**config.mk**
```make
export PLATFORM = ihp-sg13g2
export DESIGN_NAME = hand_tracker_flat
export DESIGN_NICKNAME = d
export VERILOG_FILES = /design/src/rtl/hand_tracker_if.sv /design/src/rtl/hand_tracker.sv /design/src/flat_wrapper.sv
export SDC_FILE = /design/constraint.sdc
export NUM_CORES = 1
export LEC_CHECK = 0
export BUFFER_PORTS_ARGS = -buffer_cell sg13g2_buf_2
export CORE_MARGIN = 18
export CORE_UTILIZATION = 40
export DETAILED_ROUTE_END_ITERATION = 7
export HOLD_SLACK_MARGIN = 0.15
export MAX_ROUTING_LAYER = Metal4
export SYNTH_ARGS = -nofsm -noshare
export SYNTH_HDL_FRONTEND = slang
export SYNTH_SLANG_ARGS = --single-unit
```
**constraint.sdc**
```tcl
create_clock -name clk -period 1.5 [get_ports clk]
set_input_delay 0.225 -clock clk [delete_from_list [all_inputs] [get_ports clk]]
set_output_delay 0.225 -clock clk [all_outputs]
set_load 0.03 [all_outputs]
```
**src/rtl/hand_tracker_if.sv**
```systemverilog
// Play handshake between a player and the hand tracker.
// A play transfers on a rising clk edge where play_valid and play_ready are
// both 1; play_card is only meaningful in that cycle. The tracker answers with
// a one-cycle accept or reject pulse in the cycle after the transfer.
interface hand_tracker_if;
    logic       play_valid;
    logic [3:0] play_card;
    logic       play_ready;
    logic       accept;
    logic       reject;

    modport master (
        output play_valid,
        output play_card,
        input  play_ready,
        input  accept,
        input  reject
    );

    modport slave (
        input  play_valid,
        input  play_card,
        output play_ready,
        output accept,
        output reject
    );
endinterface

```
**src/rtl/hand_tracker.sv**
```systemverilog
// Hand tracker for a nine-card game (cards 0..8).
// Keeps the mask of cards still held, checks each offered play against it,
// reports accept/reject for one cycle and counts accepted plays up to 9.
module hand_tracker (
    input  logic                 clk,
    input  logic                 rst,
    input  logic                 start_i,
    hand_tracker_if.slave        play_if,
    output logic [8:0]           p_card_o,
    output logic [3:0]           card_out_o,
    output logic                 card_color_o,
    output logic [3:0]           round_o,
    output logic                 done_o,
    output logic [1:0]           state_o
);

    typedef enum logic [1:0] {
        S_IDLE   = 2'd0,
        S_WAIT   = 2'd1,
        S_RESULT = 2'd2,
        S_DONE   = 2'd3
    } state_t;

    state_t     state_q, state_d;
    logic [8:0] p_card_q, p_card_d;
    logic [3:0] round_q, round_d;
    logic [3:0] card_out_q, card_out_d;
    logic       card_color_q, card_color_d;
    logic       accept_q, accept_d;
    logic       reject_q, reject_d;

    // One-hot mask of the offered card; shifting past bit 8 yields zero,
    // so out-of-range cards never match a held card.
    logic [8:0] card_mask;
    logic       play_legal;

    // Legality of the offered card against the current hand.
    always_comb begin
        card_mask  = 9'h001 << play_if.play_card;
        play_legal = (play_if.play_card <= 4'd8) && (|(p_card_q & card_mask));
    end

    // Next-state and datapath updates; start overrides any play.
    always_comb begin
        state_d      = state_q;
        p_card_d     = p_card_q;
        round_d      = round_q;
        card_out_d   = card_out_q;
        card_color_d = card_color_q;
        accept_d     = 1'b0;
        reject_d     = 1'b0;

        if (start_i) begin
            state_d  = S_WAIT;
            p_card_d = 9'h1FF;
            round_d  = 4'd0;
        end else begin
            case (state_q)
                S_WAIT: begin
                    if (play_if.play_valid) begin
                        state_d = S_RESULT;
                        if (play_legal) begin
                            p_card_d     = p_card_q & ~card_mask;
                            round_d      = (round_q >= 4'd9) ? 4'd9 : round_q + 4'd1;
                            card_out_d   = play_if.play_card;
                            card_color_d = play_if.play_card[0];
                            accept_d     = 1'b1;
                        end else begin
                            reject_d = 1'b1;
                        end
                    end
                end
                S_RESULT: begin
                    state_d = (round_q == 4'd9) ? S_DONE : S_WAIT;
                end
                default: begin
                    // IDLE and DONE hold until start or reset.
                    state_d = state_q;
                end
            endcase
        end
    end

    // State and datapath registers with asynchronous reset.
    always_ff @(posedge clk or posedge rst) begin
        if (rst) begin
            state_q      <= S_IDLE;
            p_card_q     <= 9'h000;
            round_q      <= 4'd0;
            card_out_q   <= 4'd0;
            card_color_q <= 1'b0;
            accept_q     <= 1'b0;
            reject_q     <= 1'b0;
        end else begin
            state_q      <= state_d;
            p_card_q     <= p_card_d;
            round_q      <= round_d;
            card_out_q   <= card_out_d;
            card_color_q <= card_color_d;
            accept_q     <= accept_d;
            reject_q     <= reject_d;
        end
    end

    // Outputs decoded straight from registers so they change only at edges or reset.
    always_comb begin
        play_if.play_ready = (state_q == S_WAIT);
        play_if.accept     = accept_q;
        play_if.reject     = reject_q;
        p_card_o           = p_card_q;
        card_out_o         = card_out_q;
        card_color_o       = card_color_q;
        round_o            = round_q;
        done_o             = (state_q == S_DONE);
        state_o            = state_q;
    end

endmodule
```
**src/flat_wrapper.sv**
```systemverilog
// flat-port wrapper written by rule: the top's interface ports become plain ports
module hand_tracker_flat 
  (clk, rst, start_i, p_card_o, card_out_o, card_color_o, round_o, done_o, state_o, play_if_play_valid, play_if_play_card, play_if_play_ready, play_if_accept, play_if_reject);
  hand_tracker_if play_if_i ();
  input  logic clk;
  input  logic rst;
  input  logic start_i;
  output logic [8:0] p_card_o;
  output logic [3:0] card_out_o;
  output logic card_color_o;
  output logic [3:0] round_o;
  output logic done_o;
  output logic [1:0] state_o;
  input wire logic [$bits(play_if_i.play_valid)-1:0] play_if_play_valid;
  input wire logic [$bits(play_if_i.play_card)-1:0] play_if_play_card;
  output wire logic [$bits(play_if_i.play_ready)-1:0] play_if_play_ready;
  output wire logic [$bits(play_if_i.accept)-1:0] play_if_accept;
  output wire logic [$bits(play_if_i.reject)-1:0] play_if_reject;
  assign play_if_i.play_valid = play_if_play_valid;
  assign play_if_i.play_card = play_if_play_card;
  assign play_if_play_ready = play_if_i.play_ready;
  assign play_if_accept = play_if_i.accept;
  assign play_if_reject = play_if_i.reject;
  hand_tracker u_core (.clk(clk), .rst(rst), .start_i(start_i), .play_if(play_if_i), .p_card_o(p_card_o), .card_out_o(card_out_o), .card_color_o(card_color_o), .round_o(round_o), .done_o(done_o), .state_o(state_o));
endmodule
```
==> reports/metrics.csv <==
metric,value,unit
ant_nets,0,
synth_cells,116,
crit_chain,"buf_2, buf_1, nor2_2, nand3b_1, nand3_1, o21ai_1, buf_1, buf_1, o21ai_1, nand2_1",
postCtsSetupBuffers,0,
die_h,107,um
pwr-share-comb,0.149,
busiest_layer,Metal2,
final_area,2300,sq um
drcViolationCount,0,
first_iter_violations,49,
maxSlewHeadroom,0.902,
critPathMaxFanout,8,
ys_ff_latch,21,
cp-start-kind,primary input,
cap_viol_max_count,0,
num_rows,18,
cts.sinks,21,
grt.total_usage,0.0686,
layout_min_cycle_time,1.28,ns
max_freq,782,MHz
ios,32,
irDropWorstVdd,2830,uV
arrival,1.36,ns
clk_latency,0.19,ns
wl_per_cell,23.2,um
postSynthAreaPerCell,17.3,sq um
timing.final.crit_share,0.853,
grt_pass1_vias,950,
slew_violations,0,
hold_class,primary input to flop,
n_antenna_cell,0,
switchingPower,0.000265,W
synth_comb_area_leader,simple AND/OR/NAND/NOR gates,
numCtsBuffers,5,
status,"finished, final reports clean",
setup_violations,0,
io_buffers,31,
metal3_usage,0.0745,
ys.flop_type,dfrbpq_1,
grt_pass1_wl,5.91,mm
postLayoutSetupSlackWorst,0.221,ns
p_clk_frac,0.211,
synth_area,2000,sq um
clk_path_buf_depth,2,
leakage,160,nW
grt_max_degree,9,
finalNetCount,164,
grt_remaining_overflow,0,
power-per-cell-area,539,nW/um^2
place_area,2210,sq um
area_growth,14.5,%
dieArea,11400,sq um
worstSetupPathType,primary input to flop,
wl,3.65,mm
htree_levels,2,
synthMuxAreaShare,0.0362,
gp_congestion,0.570,
viasPerCell,5.78,
drive_gt1_frac,0.261,
cts_hold_buf,0,
dp_hpwl,2.85,mm
yosysUniqueCellTypes,25,
cts-root-buf,buf_4,
ys_seq_area_frac,0.513,
final_util,0.481,
p_sw_frac,0.214,
end_kind,flop,
cts_tree,done,
p_int,0.000972,W
yosysWarnings,1,
hold_viol,0,
start_util,0.420,
synthXorXnorAreaFrac,0,
firstDrtPassIters,4,
clkSlewWorstSetupHoldPaths,0.05,ns
cts_resized,0,
synth_compound_area_frac,0.127,
drv_fanout,0,
syn-num-nets,124,
die_w,107,um
grtUsagemetal2,0.129,
pwr-share-seq,0.639,
rsz0062_at_grt,no,
slowest_delay,0.18,ns
core,4770,sq um
critPathSlowestCell,buf_1,
worst_pin_slew,0.246,ns
finClkSkew,0.00478,ns
vias,908,
tap_cells,0,
timing.setup.tns,0,ns
dpl_worst_slack,0.0415,ns
worstPathRequired,1.58,ns
yosys.area_share.simple,0.235,
antenna_found_initial,0,
crit_path_frequent_cell,buf_1,
metal4_usage,0,
through the flow:
stage	std cells	total power, W	hold slack [ns]
final	157	0.00124	0.189
after global routing	157	0.00128	0.182
after CTS	157	0.00125	0.184
after detailed placement	149	0.000988	0.298
after global placement	149	0.000985	0.298
after floorplan	116	0.000932	0.278
power groups by stage:
| stage | Combinational, W | Sequential, W | Clock [W] |
|---|---|---|---|
| finish | 0.000185 | 0.000791 | 0.000261 |
| global route | 0.000202 | 0.000796 | 0.000286 |
| CTS | 0.000188 | 0.000792 | 0.000265 |
| detailed placement | 0.000187 | 0.000801 | 0 |
| global placement | 0.000187 | 0.000799 | 0 |
| floorplan | 0.0000973 | 0.000835 | 0 |
sequential cells by signal (all words and copies together), names as in the netlist:
register,cells
u_core.state_o,2
u_core.play_if.accept,1
u_core.card_out_o,4
u_core.p_card_o,9
u_core.round_o,4
u_core.play_if.reject,1
cells in the mapped netlist (3+ instances only):
| cell type | number | area (sq um) |
|---|---|---|
| dfrbpq_1 | 21 | 1030 |
| a21oi_1 | 5 | 45.4 |
| nand3b_1 | 6 | 76.2 |
| o21ai_1 | 19 | 172 |
| and2_1 | 4 | 36.3 |
| nand2_1 | 19 | 138 |
| buf_8 | 3 | 70.8 |
| nand3_1 | 4 | 36.3 |
| mux2_1 | 4 | 72.6 |
| nor2_1 | 4 | 29.0 |
| inv_1 | 6 | 32.7 |
| nor2b_1 | 3 | 27.2 |
logic make-up after synthesis:
group,after synthesis
AO/OA/AOI/OAI,27
flip-flops,21
buffers and inverters,13
multiplexers,4
AND/OR/NAND/NOR,51
final cells by class:
class / instances / area [sq um]
fill: 310 / 2470
sequential: 21 / 1030
multi-input combinational: 82 / 798
timing repair buffer: 40 / 347
clock buffer: 5 / 72.6
inverter: 6 / 32.7
clock inverter: 3 / 16.3
final timing paths:
kind,from,endpoint,slack (ns),cells past startpoint
hold / removal,play_if_play_valid,u_core.state_o[0],0.19,2
min in group asynchronous,rst,u_core.round_o[0],0.39,2
hold reg to reg,u_core.card_out_o[3],u_core.card_out_o[3],0.31,2
max in group asynchronous,rst,u_core.p_card_o[0],0.80,3
setup / recovery,play_if_play_card[0],u_core.p_card_o[2],0.22,10
setup reg to reg,u_core.p_card_o[4],u_core.p_card_o[2],0.27,8
layer usage:
| metal | up-vias | routed length, um |
|---|---|---|
| Metal1 | 491 | - |
| Metal2 | 406 | 2020 |
| Metal3 | 11 | 1590 |
| Metal4 | 0 | 40 |
| Metal5 | - | 0 |
placed cells by master, fill, tap and decap left out:
cell type  count
nor2_1         4
dfrbpq_1      21
nor2_2         2
nand3b_1       6
nor4_1         2
nand3_1        4
nor2b_1        3
a22oi_1        1
nand2b_2       1
buf_1          9
or2_2          1
inv_1          9
a21oi_1        5
buf_4          5
nand4_1        1
and2_1         4
mux2_1         4
o21ai_1       19
nand2_1       19
or4_1          1
nand2b_1       2
or4_2          1
a21o_1         2
buf_2         31
critical path, delay by kind of cell:
| family | cells | cell delay (ns) |
|---|---|---|
| AO/OA/AOI/OAI | 2 | 0.27 |
| AND/OR/NAND/NOR | 4 | 0.32 |
| buffers and inverters | 4 | 0.55 |
Note: power is estimated with default switching activity, not from simulation.
